$ cat src/rtl/bus_arbiter.sv
// Two-master arbiter for a single shared address-decoding bus.
// One transaction is in flight at a time: IDLE -> ACCESS (ACCESS_CYCLES cycles) -> DONE -> IDLE.
// The winner's operation, address and write data are latched at grant time, so master-side
// changes during ACCESS/DONE never reach the bus.
// Build option: define ARBITER_ROUND_ROBIN_EN to alternate grants on simultaneous requests;
// without it master 0 always wins ties (fixed priority).
module bus_arbiter #(
  parameter int unsigned ACCESS_CYCLES = 1
) (
  input  logic        clk_i,
  input  logic        reset_i,
  // Master 0
  input  logic        m0_read_i,
  input  logic        m0_write_i,
  input  logic [31:0] m0_address_i,
  input  logic [31:0] m0_write_data_i,
  output logic [31:0] m0_read_data_o,
  output logic        m0_ack_o,
  // Master 1
  input  logic        m1_read_i,
  input  logic        m1_write_i,
  input  logic [31:0] m1_address_i,
  input  logic [31:0] m1_write_data_i,
  output logic [31:0] m1_read_data_o,
  output logic        m1_ack_o,
  // Shared bus
  output logic        bus_read_o,
  output logic        bus_write_o,
  output logic [31:0] bus_address_o,
  output logic [31:0] bus_write_data_o,
  input  logic [31:0] bus_read_data_i,
  // Status
  output logic        owner_o,
  output logic        busy_o
);

  // Counter wide enough to hold ACCESS_CYCLES-1; at least one bit.
  localparam int unsigned CntW = (ACCESS_CYCLES > 1) ? $clog2(ACCESS_CYCLES) : 1;
  localparam logic [CntW-1:0] CntLoad = CntW'(ACCESS_CYCLES - 1);

  typedef enum logic [1:0] {
    StIdle,
    StAccess,
    StDone
  } state_e;

  state_e          state_q, state_d;
  logic            owner_q, owner_d;
  logic            last_grant_q, last_grant_d;
  logic [CntW-1:0] cnt_q, cnt_d;
  logic            wr_q, wr_d;
  logic [31:0]     addr_q, addr_d;
  logic [31:0]     wdata_q, wdata_d;
  logic [31:0]     rsp_q, rsp_d;

  logic            m0_req, m1_req;
  logic            grant;  // 0: master 0 wins, 1: master 1 wins

  // Request decode and arbitration between the two masters.
  always_comb begin
    m0_req = m0_read_i | m0_write_i;
    m1_req = m1_read_i | m1_write_i;
    grant  = 1'b0;
    if (m0_req && m1_req) begin
`ifdef ARBITER_ROUND_ROBIN_EN
      // Hand the tie to whoever did not win last time; last_grant resets to 1 so
      // the first tie goes to master 0.
      grant = ~last_grant_q;
`else
      grant = 1'b0;
`endif
    end else begin
      grant = m1_req;
    end
  end

  // Next-state logic: grant/latch in IDLE, count down in ACCESS, single-cycle DONE.
  always_comb begin
    state_d      = state_q;
    owner_d      = owner_q;
    last_grant_d = last_grant_q;
    cnt_d        = cnt_q;
    wr_d         = wr_q;
    addr_d       = addr_q;
    wdata_d      = wdata_q;
    rsp_d        = rsp_q;

    unique case (state_q)
      StIdle: begin
        if (m0_req || m1_req) begin
          state_d      = StAccess;
          owner_d      = grant;
          last_grant_d = grant;
          // Read and write together are treated as a write.
          wr_d         = grant ? m1_write_i      : m0_write_i;
          addr_d       = grant ? m1_address_i    : m0_address_i;
          wdata_d      = grant ? m1_write_data_i : m0_write_data_i;
          cnt_d        = CntLoad;
        end
      end
      StAccess: begin
        if (cnt_q == '0) begin
          // Capture on the last bus cycle; writes return zero.
          rsp_d   = wr_q ? 32'h0 : bus_read_data_i;
          state_d = StDone;
        end else begin
          cnt_d = cnt_q - 1'b1;
        end
      end
      StDone: begin
        state_d = StIdle;
      end
      default: begin
        state_d = StIdle;
      end
    endcase
  end

  // State and datapath registers with synchronous active-high reset.
  always_ff @(posedge clk_i) begin
    if (reset_i) begin
      state_q      <= StIdle;
      owner_q      <= 1'b0;
      last_grant_q <= 1'b1;
      cnt_q        <= '0;
      wr_q         <= 1'b0;
      addr_q       <= 32'h0;
      wdata_q      <= 32'h0;
      rsp_q        <= 32'h0;
    end else begin
      state_q      <= state_d;
      owner_q      <= owner_d;
      last_grant_q <= last_grant_d;
      cnt_q        <= cnt_d;
      wr_q         <= wr_d;
      addr_q       <= addr_d;
      wdata_q      <= wdata_d;
      rsp_q        <= rsp_d;
    end
  end

  // Outputs: bus driven only from latched values in ACCESS; ack/read data only in DONE.
  always_comb begin
    bus_read_o       = 1'b0;
    bus_write_o      = 1'b0;
    bus_address_o    = 32'h0;
    bus_write_data_o = 32'h0;
    m0_ack_o         = 1'b0;
    m1_ack_o         = 1'b0;
    m0_read_data_o   = 32'h0;
    m1_read_data_o   = 32'h0;
    busy_o           = (state_q != StIdle);
    owner_o          = owner_q;

    if (state_q == StAccess) begin
      bus_read_o       = ~wr_q;
      bus_write_o      = wr_q;
      bus_address_o    = addr_q;
      bus_write_data_o = wdata_q;
    end

    if (state_q == StDone) begin
      if (owner_q) begin
        m1_ack_o       = 1'b1;
        m1_read_data_o = wr_q ? 32'h0 : rsp_q;
      end else begin
        m0_ack_o       = 1'b1;
        m0_read_data_o = wr_q ? 32'h0 : rsp_q;
      end
    end
  end

endmodule

$ cat config.mk
export PLATFORM = ihp-sg13g2
export DESIGN_NAME = bus_arbiter
export DESIGN_NICKNAME = d
export VERILOG_FILES = /design/src/rtl/bus_arbiter.sv
export SDC_FILE = /design/constraint.sdc
export NUM_CORES = 1
export LEC_CHECK = 0
export ABC_AREA = 1
export BUFFER_PORTS_ARGS = -buffer_cell sg13g2_buf_4
export CAP_MARGIN = 25
export CORE_ASPECT_RATIO = 0.9
export CORE_UTILIZATION = 46
export DETAILED_ROUTE_END_ITERATION = 8
export PLACE_DENSITY = 0.79
export SYNTH_ARGS = -nofsm -noshare
export SYNTH_HDL_FRONTEND = slang
export SYNTH_SLANG_ARGS = --single-unit
export TNS_END_PERCENT = 100
$ cat constraint.sdc
create_clock -name clk_i -period 0.9 [get_ports clk_i]
set_input_delay 0.225 -clock clk_i [delete_from_list [all_inputs] [get_ports clk_i]]
set_output_delay 0.225 -clock clk_i [all_outputs]
set_load 0.03 [all_outputs]
==> results.txt, run 1 <==
The number of nets in the layout came out at roughly 1600. After detailed routing, the average wire length per cell comes to around 30 um. Compared with the post-synthesis result, the final layout area differs by 88.0%. Counting the buffers created by CTS gives 17. For the worst-skew pair, the clock arrives at the later sink with an insertion delay of 0.30 ns. The count of nets left with antenna violations after detail routing is 0. At the end of the flow the core is filled with cells to 0.882. Across the routed clock network, the largest skew measured is 0.0108 ns. The total vias in the final route is 8046. The tool flagged a number of max-cap violations equal to 0.

The detailed-routing wirelength on Metal2 came out at 23400 um. After clock tree synthesis, the clock-pin slew on the worst setup and hold paths is 0.03 ns. The register area share after synthesis is 0.406. The number of instances in the synthesized netlist came out at 944. Counting distinct cell types in the post-synthesis netlist gives 21. The number of rows in the core area is 40. The total global routing overflow is 0. For the pin with the worst max-slew slack, the measured transition is ~0.21 ns.

After synthesis, the cell types taking the most area are sg13g2_dfrbpq_1, sg13g2_nand2_1, sg13g2_nor2_1, sg13g2_buf_8, sg13g2_nand3_1. The fraction of the cycle the final worst path needs is 1.64. The critical path crosses 6 cells after its start point. The final critical delay including setup and external delays is 1.47 ns. In the routed layout, each cell is associated on average with a via count of 5.46. The delay contributed by the slowest stage of the critical path came out at roughly 0.21 ns. The number of buffers on the longest clock path came out at 2. The full die area came out at 38900 sq um.

The netlist area before placement is 12100 sq um. The Metal3 layer wire length in the routed design came out at 16800 um. Detailed routing placed a total of 3080 um of wire on Metal4. The half-perimeter wire length after detailed placement came out at 28000 um. The number of hold violations in the final report is 0. Broken down by cell family, the worst path's largest delay share belongs to buffers and inverters. The commonest cells after synthesis are sg13g2_nand2_1, sg13g2_nor2_1, sg13g2_inv_1. The proportion of netlist area held by the largest area contributor is 0.406. The mean post-synth cell area came out at about 13 sq um. The area of the core region is 25800 sq um. Setup repair after global routing could not meet its margin everywhere. The critical-path maximum fanout is 7. The number of ports placed on the die boundary is 300. Of the cells placed in the final design, the portion with a size suffix greater than 1 is 0.516. sg13g2_nand2_1 is the most common cell in the netlist. The worst setup path is launched from a register. The highest ir drop seen on vdd is approximately 0.013 V. The register bit count reported by yosys came out at 100. The category of the critical setup timing path is reg -> out. The largest net degree at the start of global routing is 17. Data arrives at the worst endpoint at around 1.3 ns. The Metal4 track utilization from global routing is 0.00927.

The post-cts hold buffer count is 0. The post-detailed-routing wire length came out at roughly 43000 um. Counting the fill cells in the layout gives 779.

The run finished, with violations left. The y dimension of the die came out at 189 um. The clock root buffer is sg13g2_buf_8. The relative slew slack came out at 0.917.

Setup violations remaining at the end of the flow were counted as 233. The signal on the critical path passes through inv_4 -> nor3_2 -> inv_4 -> buf_4 -> nor3_2 -> buf_8. Counting instances, the worst hold path has a depth of 2. The initial antenna violation count is 0.

The highest-delay cell along the critical path is sg13g2_dfrbpq_2. The checks that failed: max-fanout violations, negative setup slack. In this run the number of H-tree levels came out at 4. The die extent in x is 206 um.

The clock drives 100 sinks. The final max-slew violation count came to 0. The via count of the first global-routing pass is 7848. The register area is 4900 sq um. The count of inserted tapcells came out at 0. The number of cells traversed by the worst register-to-register path came out at 10. The global-route Metal2 utilization is 0.332. TritonCTS built the clock tree.

The routability-driven placement congestion ratio came out at 0.576. The wire length of the first global-routing pass is 57500 um. The DRC violations left came out at 0. The leakage dissipation is 511 nW. The starting DRC count in detailed routing came out at 577.

The starting utilization of the core area is 0.469. The power per unit of standard cell area is 664 nW/um^2. The Metal3 routing resource usage after global routing is 0.194.

The area of the multi-input gates came out at around 6600 sq um. The most common flop cell mapped by yosys is sg13g2_dfrbpq_1. The non-filler instance count after layout is 1474. The cell accounting for the most synthesized area is sg13g2_dfrbpq_1. Together, buffers and inverters on the worst path number 4. The count of port buffers added during placement came out at 299. The max-fanout violation count came to 1. For this run, the number of Yosys warnings is 1. After layout, the worst setup slack is -0.572 ns. The highest achievable clock rate is 679 MHz. The global-route usage over all layers came out at 0.130. Once placement completed, the tool counted placed cells totaling 1421.

STA classifies the critical path endpoint as a primary output. The antenna diode count came out at 0. The number of optimization iterations in the first detailed-route pass is 4. The most crowded layer after global routing is Metal2. For the worst setup path, the data required time is about 0.67 ns. The tightest min-delay check is of the in -> reg type.
## routing by layer
metal   vias up  share of wire
Metal2     3734           0.54
Metal3      367           0.39
Metal5        -         0.0012
Metal1     3943              -
Metal4        2          0.071
## logic make-up (layout without fill, tap and decap cells)
| kind of cell | count (synthesis) | in the layout | share of synthesized area |
|---|---|---|---|
| AOI/OAI and AO/OA | 34 | 34 | 0.0307 |
| other | 1 | 100 | 0.000601 |
| buffers and inverters | 180 | 611 | 0.147 |
| DFF | 100 | 100 | 0.406 |
| and+or+nand+nor | 629 | 629 | 0.416 |
## worst paths after layout
check / startpoint / to / slack [ns]
max: state_q[1]$_SDFFE_PP0P_ / m0_read_data_o[12] / -0.57
min: reset_i / owner_o$_SDFFE_PP0P_ / 0.07
max reg2reg: state_q[1]$_SDFFE_PP0P_ / rsp_q[29]$_SDFFE_PP0P_ / -0.42
min reg2reg: rsp_q[6]$_SDFFE_PP0P_ / rsp_q[6]$_SDFFE_PP0P_ / 0.33
## what timing repair did
item,CTS,global route
pin swaps,69,24
gates resized for setup,299,103
setup buffers,22,4
endpoints found under the setup margin,230,233
## metrics by stage
step	power (mW)	setup slack (ns)	hold WS [ns]	instance area (sq um)	TNS, ns
finish	15.1	-0.572	0.0708	22700	-86.08
global route	15.6	-0.642	0.0477	22700	-103.37
CTS	14.7	-0.443	0.0599	21900	-72.20
detailed placement	9.71	-0.464	0.314	18700	-34.78
global placement	9.63	-0.199	0.308	18700	-24.93
floorplan	8.53	-0.213	0.297	13600	-8.83
## power breakdown
part	total [mW]	internal, mW	switching [mW]
combinational	4.31	2.27	2.04
sequential	6.66	6.56	0.102
clock	4.12	2.70	1.42
## registers in the layout, summed over array words and instances (netlist names)
signal   cells
owner_o      1
rsp_q       32
addr_q      32
wdata_q     32
state_q      2
wr_q         1
## placed cells by master, fill, tap and decap left out
| cell type | count |
|---|---|
| sg13g2_inv_4 | 2 |
| sg13g2_inv_2 | 4 |
| sg13g2_buf_1 | 52 |
| sg13g2_a21oi_2 | 2 |
| sg13g2_inv_1 | 110 |
| sg13g2_nor3_2 | 66 |
| sg13g2_buf_16 | 47 |
| sg13g2_nor2b_2 | 22 |
| sg13g2_nor2b_1 | 42 |
| sg13g2_nand2_1 | 133 |
| sg13g2_inv_8 | 1 |
| sg13g2_dfrbpq_1 | 97 |
| sg13g2_nor2_1 | 82 |
| sg13g2_dfrbpq_2 | 3 |
| sg13g2_buf_4 | 195 |
| sg13g2_nand3_1 | 66 |
| sg13g2_buf_2 | 20 |
| sg13g2_nor2_2 | 87 |
| sg13g2_nand2_2 | 131 |
| sg13g2_buf_8 | 180 |
| sg13g2_a22oi_1 | 32 |
| sg13g2_tiehi | 100 |
## cell type report
class,instances,share of cell area
clock inverter,12,0.00288
clock buffer,17,0.0330
inverter,105,0.0265
tie,100,0.0320
sequential,100,0.216
timing repair buffer,477,0.397
multi-input combinational,663,0.293
Power figures use the tool's default switching activity.
==> run 2: changes to the inputs <==
==> constraint.sdc (replaced) <==
create_clock -name clk_i -period 0.9 [get_ports clk_i]
set_input_delay 0.225 -clock clk_i [delete_from_list [all_inputs] [get_ports clk_i]]
set_output_delay 0.225 -clock clk_i [all_outputs]
set_load 0.02 [all_outputs]
==> run 2 against run 1 <==
Compared with the run above:
- the flow still finishes with violations (max-fanout violations, negative setup slack)
- final cell count decreased by 0.14%
- clock skew decreased by 0.0059 ns
- design area decreased by 0.96%
- first-iteration DRC count decreased by 12%
- count of clock-buffer cells in the layout unchanged
- register-to-register slack improved by 0.11 ns
- sequential cell count unchanged
- sequential power about the same
- largest cell class unchanged
==> results.txt, run 2 (synthesis gave the netlist of run 1 again) <==
After layout, the worst setup slack is -0.457 ns. Along the worst path, the maximum fanout reaches 7. The register area is 4900 sq um. Summing all multi-input logic gate instances after layout gives 7000 sq um. The detailed router placed 7873 vias in this run. The starting DRC count in detailed routing is ~510. The area of the core region came out at between 20000 and 30000 sq um. The clock transition at the register clock pins on the worst setup and hold paths after CTS came out at 0.03 ns. The final reports fail on max-fanout violations, negative setup slack.

The number of buffers and inverters on the critical path is 3. The number of ports placed on the die boundary came out at 300. The antenna diode count came out at 0. The number of nets in the layout is between 1500 and 2000. Subtracting the final worst setup slack from the clock period gives 1.36 ns. The number of hold violations in the final report came to 0. After detailed routing, the Metal4 layer carries between 1000 and 1500 um of wire. The largest net degree at the start of global routing came out at 17. The max-fanout violation count is 1.

After detailed routing, the number of vias per cell comes to 5.35. The leakage dissipation is 516 nW. The count of port buffers added during placement is 299. The die is 206 um wide. The largest registers in the layout are addr_q: 32 flops, rsp_q: 32 flops, wdata_q: 32 flops.

In this design, the largest share of critical-path delay is due to buffers and inverters. Of the available clock period, the critical path in the final layout requires 1.51. Setup repair after global routing could not meet its margin everywhere.

The run finished, with violations left. The category of the critical setup timing path is reg -> out. Data on the critical path is required at its endpoint by 0.67 ns. Summing all non-filler instances in the final layout gives an area of approximately 22000 sq um. The non-filler instance count after layout came out at approximately 1500. The cell depth of the worst hold path is 3. The full die area is 38900 sq um. The initial antenna violation count is 0.

The instance area at placement is 18500 sq um. The y dimension of the die came out at 189 um. The DRC violations left is 0. The count of inserted tapcells came out at 0. The total design power came out at 15.1 mW. The startpoint class of the critical path is a register.

The worst hold-check path type is in -> reg. The count of endpoints failing setup in the final report is 232. The slowest stage of the critical path belongs to the cell sg13g2_dfrbpq_2. The most numerous cell type found on the critical path is sg13g2_nor3_2. CTS built an H-tree with a depth of 4.

The total global routing overflow is 0. The global-route usage over all layers came out at 0.126. The via count of the first global-routing pass is 7743.

The clock drives 100 sinks. The wire length of the first global-routing pass is ~56000 um. Row generation in the floorplan step produced 40 rows.

The pin slew with the least headroom to its limit is 0.261 ns. After detailed routing, the average wire length per cell comes to approximately 28 um. The count of nets left with antenna violations after detail routing is 0. TritonCTS built the clock tree. The starting utilization of the core area is 0.469. The number of cells traversed by the worst register-to-register path is 10. The number of stages on the worst setup path is 5. The worst pin sits at a relative slew slack of 0.896. The number of max-capacitance violations reported came out at 0. The post-detailed-routing wire length came out at approximately 41000 um. The worst-skew pair later-pin latency is ~0.30 ns. The ratio of cells with drive above 1 in the final layout is 0.584. The worst setup path is captured at a primary output.

The routability-driven placement congestion ratio came out at 0.583. The number of optimization iterations in the first detailed-route pass came out at 4. The most common cell after layout, fill and taps aside is sg13g2_buf_4. The top cell types in the final layout, fill and taps aside, are sg13g2_buf_4, sg13g2_nand2_2, sg13g2_buf_8, sg13g2_nor2_2, sg13g2_inv_1. The maximum clock skew at final layout came out at just under 0.005 ns. Walking the worst path, the cells encountered are nor3_2 -> inv_4 -> buf_8 -> nor3_2 -> buf_4. The highest ir drop seen on vdd is 0.0110 V.

The Metal3 layer wire length in the routed design came out at around 17000 um. The half-perimeter wire length after detailed placement is 27600 um. The number of fill cells came out at between 700 and 800. The number of cells in the design after placement came out at 1419. The power per unit of standard cell area came out at 673 nW/um^2. Timing would allow up to 737 MHz.

The delay contributed by the slowest stage of the critical path came out at about 0.2 ns. The TritonCTS buffer count is 17. The final max-slew violation count is 0. The number of buffers on the longest clock path is 2. The detailed-routing wirelength on Metal2 is 22700 um. The worst path arrival time is 1.13 ns. The tree is rooted in a sg13g2_buf_8.

The layout overhead on the synthesized area came out at 86.2%.
-- run 2: per-stage QoR --
step,worst slack (ns),hold WS [ns],setup TNS [ns],utilization
floorplan,-0.125,0.297,-4.59,-
global placement,-0.207,0.308,-25.87,0.719
detailed placement,-0.246,0.314,-29.39,0.719
CTS,-0.440,0.0876,-65.99,0.824
global route,-0.524,0.0794,-90.68,0.873
finish,-0.457,0.109,-75.86,0.873
-- run 2: what timing repair did --
| action | CTS | global route |
|---|---|---|
| pin swaps | 83 | 49 |
| gates resized for setup | 277 | 195 |
| hold buffers | 0 | 0 |
| hold endpoints to repair | 0 | 0 |
| setup buffers | 18 | 7 |
| endpoints found under the setup margin | 232 | 233 |
-- run 2: power breakdown --
| group | internal (mW) | switching (mW) |
|---|---|---|
| Combinational | 2.30 | 2.05 |
| Sequential | 6.56 | 0.104 |
| Clock | 2.70 | 1.41 |
| Total | 11.6 | 3.57 |
-- run 2: path summary, 6_finish.rpt --
path | from | to | slack [ns]
hold reg to reg | rsp_q[24]$_SDFFE_PP0P_ | rsp_q[24]$_SDFFE_PP0P_ | 0.32
setup reg to reg | state_q[0]$_SDFFE_PP0P_ | addr_q[0]$_SDFFE_PP0P_ | -0.31
setup / recovery | state_q[0]$_SDFFE_PP0P_ | m0_read_data_o[31] | -0.46
hold / removal | bus_read_data_i[25] | rsp_q[25]$_SDFFE_PP0P_ | 0.11
-- run 2: area by class of cell --
type | count | area share
clock buffer | 17 | 0.0333
clock inverter | 12 | 0.00290
inverter | 105 | 0.0265
multi-input combinational | 663 | 0.311
sequential | 100 | 0.218
tie | 100 | 0.0323
timing repair buffer | 475 | 0.376
-- run 2: worst reg2reg max path, delay by kind of cell (launching register included) --
kind,cells,stage delay (ns)
buf+inv,5,0.47
compound gates,1,0.12
flops,1,0.20
simple gates,4,0.30
-- run 2: layer usage --
metal,part of all wire,up-vias,track usage
Metal1,-,3925,-
Metal2,0.55,3715,0.328
Metal3,0.41,231,0.189
Metal4,0.037,2,0.00249
Metal5,0,-,0
==> run 3: changes to the inputs <==
--- a/config.mk
+++ b/config.mk
@@ -5,11 +5,10 @@
 export SDC_FILE = /design/constraint.sdc
 export NUM_CORES = 1
 export LEC_CHECK = 0
-export ABC_AREA = 1
 export BUFFER_PORTS_ARGS = -buffer_cell sg13g2_buf_4
 export CAP_MARGIN = 25
 export CORE_ASPECT_RATIO = 0.9
-export CORE_UTILIZATION = 46
+export CORE_UTILIZATION = 45
 export DETAILED_ROUTE_END_ITERATION = 8
 export PLACE_DENSITY = 0.79
 export SYNTH_ARGS = -nofsm -noshare
==> run 3 against run 2 <==
Compared with the run above:
- the flow still finishes with violations (max-fanout violations, negative setup slack)
- sequential share of layout area grew 1.2 points
- combinational power shrank 11%
- count of clock-buffer cells in the layout is the same
- routed wire length grew 5.7%
- setup slack lost 0.034 ns
- core utilization grew 4.0 points
- clock skew shrank 0.0020 ns
- critical path depth grew 1
- largest cell class unchanged
- final cell count shrank 17%
==> results.txt, run 3 <==
The first global-routing pass estimated ~53000 um of wire. The largest registers in the layout are addr_q: 32 flops, rsp_q: 32 flops, wdata_q: 32 flops. After the last flow step, the layout net total stands at 1376. STA classifies the critical path endpoint as a primary output.

The most used flip-flop cell after synthesis is sg13g2_dfrbpq_1. The final max-slew violation count came to 0. The mean post-synth cell area came out at around 16 sq um. The highest ir drop seen on vdd is 0.0142 V. TritonCTS created 17 clock buffers. By area, the combinational part of the netlist is dominated by simple AND/OR/NAND/NOR gates.

Setup violations remaining at the end of the flow were counted as 233. The library cell used most frequently in the layout, excluding fill and tap cells, is sg13g2_buf_8. The detailed router finished its first iteration with between 500 and 600 violations. The post-route worst setup slack came out at -0.491 ns. Yosys attributes the largest share of cell area to sg13g2_dfrbpq_1, sg13g2_and2_1, sg13g2_a21oi_2, sg13g2_a21oi_1, sg13g2_nand2_1.

The y dimension of the die came out at 181 um. Of the total synthesized cell area, the portion taken by AND, OR, NAND and NOR gates is 0.232. The max-fanout violation count came out at 1. After detailed routing, the number of vias per cell comes to 5.95. The starting utilization of the core area is 0.460. The final critical delay including setup and external delays came out at 1.39 ns. The run finished, with violations left.

The largest net degree at the start of global routing came out at 17. The category of the critical setup timing path is reg -> out. In this run the worst hold path is classified as in -> reg. The count of port buffers added during placement is 299.

In this run the tightest slew margin relative to its limit is 0.910. The wire length per cell after detailed routing is between 30 and 40 um. The ratio of cells with drive above 1 in the final layout came out at 0.561. The routed wire length on Metal4 is 2910 um.

Sorting the synthesized cells by how often they occur yields sg13g2_and2_1, sg13g2_dfrbpq_1, sg13g2_a21oi_1. For this run, the number of Yosys warnings is 1. The number of ports placed on the die boundary came out at 300. In the layout the commonest cells are sg13g2_buf_8, sg13g2_buf_4, sg13g2_and2_2, sg13g2_a21oi_2, sg13g2_tiehi. The synthesized design spends more area on one cell type than any other, namely sg13g2_dfrbpq_1.

Global routing finished with a remaining overflow of 0. The layout overhead on the synthesized area came out at 98.4%. The final route contains 7261 vias. The synthesized-area fraction occupied by xor and xnor cells is 0. The multiplexer fraction of the synthesized cell area came out at 0. The netlist area before placement is 10700 sq um. For the worst-skew pair, the clock arrives at the later sink with an insertion delay of 0.30 ns.

The maximum clock skew at final layout came out at 0.00287 ns. The die extent in x is between 150 and 200 um. The clock transition at the register clock pins on the worst setup and hold paths after CTS is roughly 0.030 ns. The number of optimization iterations in the first detailed-route pass is 5. The antenna diode count came out at 0.

The reg2reg setup slack is -0.34 ns. The clock root buffer is sg13g2_buf_8. The leakage dissipation is 476 nW.

The fraction of the mapped netlist area in compound gates was 0.223. Buffers inserted to repair hold after CTS numbered 0. Max-cap violations in this run came to 0. The global-route usage over all layers is 0.132. The proportion of netlist area held by the largest area contributor is 0.457. After floorplanning, the core was divided into 38 placement rows. The highest achievable clock rate is just over 700 MHz.

The post-detailed-routing wire length came out at 43200 um. The register bit count reported by yosys is 100. The number of instances in the synthesized netlist is 674.

The full die area came out at around 36000 sq um. After floorplanning, the core was sized to cover 23300 sq um. The via count of the first global-routing pass came out at 6898. The Metal3 layer wire length in the routed design came out at 17000 um.

The instance area at placement came out at 16900 sq um. The number of distinct library cells after synthesis came out at 24. The worst path required time is approximately 0.67 ns. The initial antenna violation count came to 0. The number of clock sinks came out at 100.

CTS built an H-tree with a depth of 4. The count of inserted tapcells is 0. At the pin with the least slew margin, the transition time is 0.225 ns. The post-route cell area is ~21000 sq um. The fraction of the cycle the final worst path needs came out at 1.55.

The register area share after synthesis is 0.457. The worst path arrival time is 1.17 ns. The longest clock path from root to sink contains 2 buffers. The routability-driven placement congestion ratio is 0.610. The power per unit of standard cell area is 695 nW/um^2. Setup repair after global routing could not meet its margin everywhere.

The count of nets left with antenna violations after detail routing came out at 0. The half-perimeter wire length after detailed placement is 26300 um. The total design power is 14.8 mW.

The checks that failed: max-fanout violations, negative setup slack. TritonCTS built the clock tree. The library cell with the highest instance count after synthesis is sg13g2_and2_1. The number of hold violations in the final report is 0. The worst setup path is launched from a register. The critical-path maximum fanout is 6.

For this run, design rule violations remaining after detail routing come to 0. The highest layer touched by signal routing is Metal5. In the final routing, the length of wire on Metal2 measures about 23000 um.
-- run 3: cell count changes after synthesis, sizes merged, moves of 33 or more --
cell,before,now
nand3b,0,33
nand2,264,96
a21oi,2,159
nor2,169,12
nand3,66,0
nor3,66,4
o21ai,0,65
inv,105,4
and2,0,128
nor2b,64,2
-- run 3: kinds of logic after synthesis --
kind of cell	count (synthesis)
other cells	1
buf+inv	68
simple gates	279
compound gates	226
flops	100
-- run 3: worst paths after layout --
check	start	end	depth (start not counted)
worst min-delay path	reset_i	state_q[0]$_SDFFE_PP0P_	2
worst max-delay path	state_q[0]$_SDFFE_PP0P_	m1_read_data_o[8]	6
worst max register to register	state_q[0]$_SDFFE_PP0P_	addr_q[8]$_SDFFE_PP0P_	10
worst min register to register	rsp_q[11]$_SDFFE_PP0P_	rsp_q[11]$_SDFFE_PP0P_	2
-- run 3: what timing repair did --
| item | CTS | global route |
|---|---|---|
| setup buffers | 24 | 24 |
| setup endpoints to repair | 230 | 233 |
| pin swaps | 38 | 61 |
| gates cloned | 0 | 0 |
| gates resized for setup | 228 | 138 |
-- run 3: area by class of cell --
type / instances / area, sq um
flip-flops and latches: 100 / 4900
repair buffers: 482 / 9440
fillers: 557 / 2030
clock buffers: 17 / 749
inverters: 4 / 23.6
multi-input cells: 505 / 5360
clock inverters: 12 / 65.3
tie cells: 100 / 726
-- run 3: through the flow --
step	util	instances	hold WS (ns)	setup TNS, ns	setup slack (ns)
floorplan	-	773	0.281	-7.13	-0.112
global placement	0.723	1145	0.293	-33.69	-0.225
detailed placement	0.724	1149	0.303	-39.60	-0.374
CTS	0.851	1202	0.0706	-66.95	-0.487
global route	0.913	1220	0.0753	-94.44	-0.561
finish	0.913	1220	0.0880	-81.43	-0.491
-- run 3: critical path: stages, from the launching register on --
cell and delay, ns:
sg13g2_dfrbpq_2 0.19, sg13g2_nand2b_2 0.13, sg13g2_nor3_2 0.12, sg13g2_buf_2 0.15, sg13g2_buf_8 0.09, sg13g2_and2_2 0.11
sg13g2_buf_8 0.08
-- run 3: per-layer routing --
layer / global-route usage / up-vias
Metal1: - / 3332
Metal2: 0.340 / 3537
Metal3: 0.201 / 388
Metal4: 0.00343 / 4
Metal5: 0 / -
-- run 3: power by group --
part | switching [mW] | total (mW) | internal, mW
clock | 1.46 | 4.17 | 2.70
combinational | 1.54 | 3.86 | 2.31
sequential | 0.197 | 6.76 | 6.56
total | 3.20 | 14.8 | 11.6
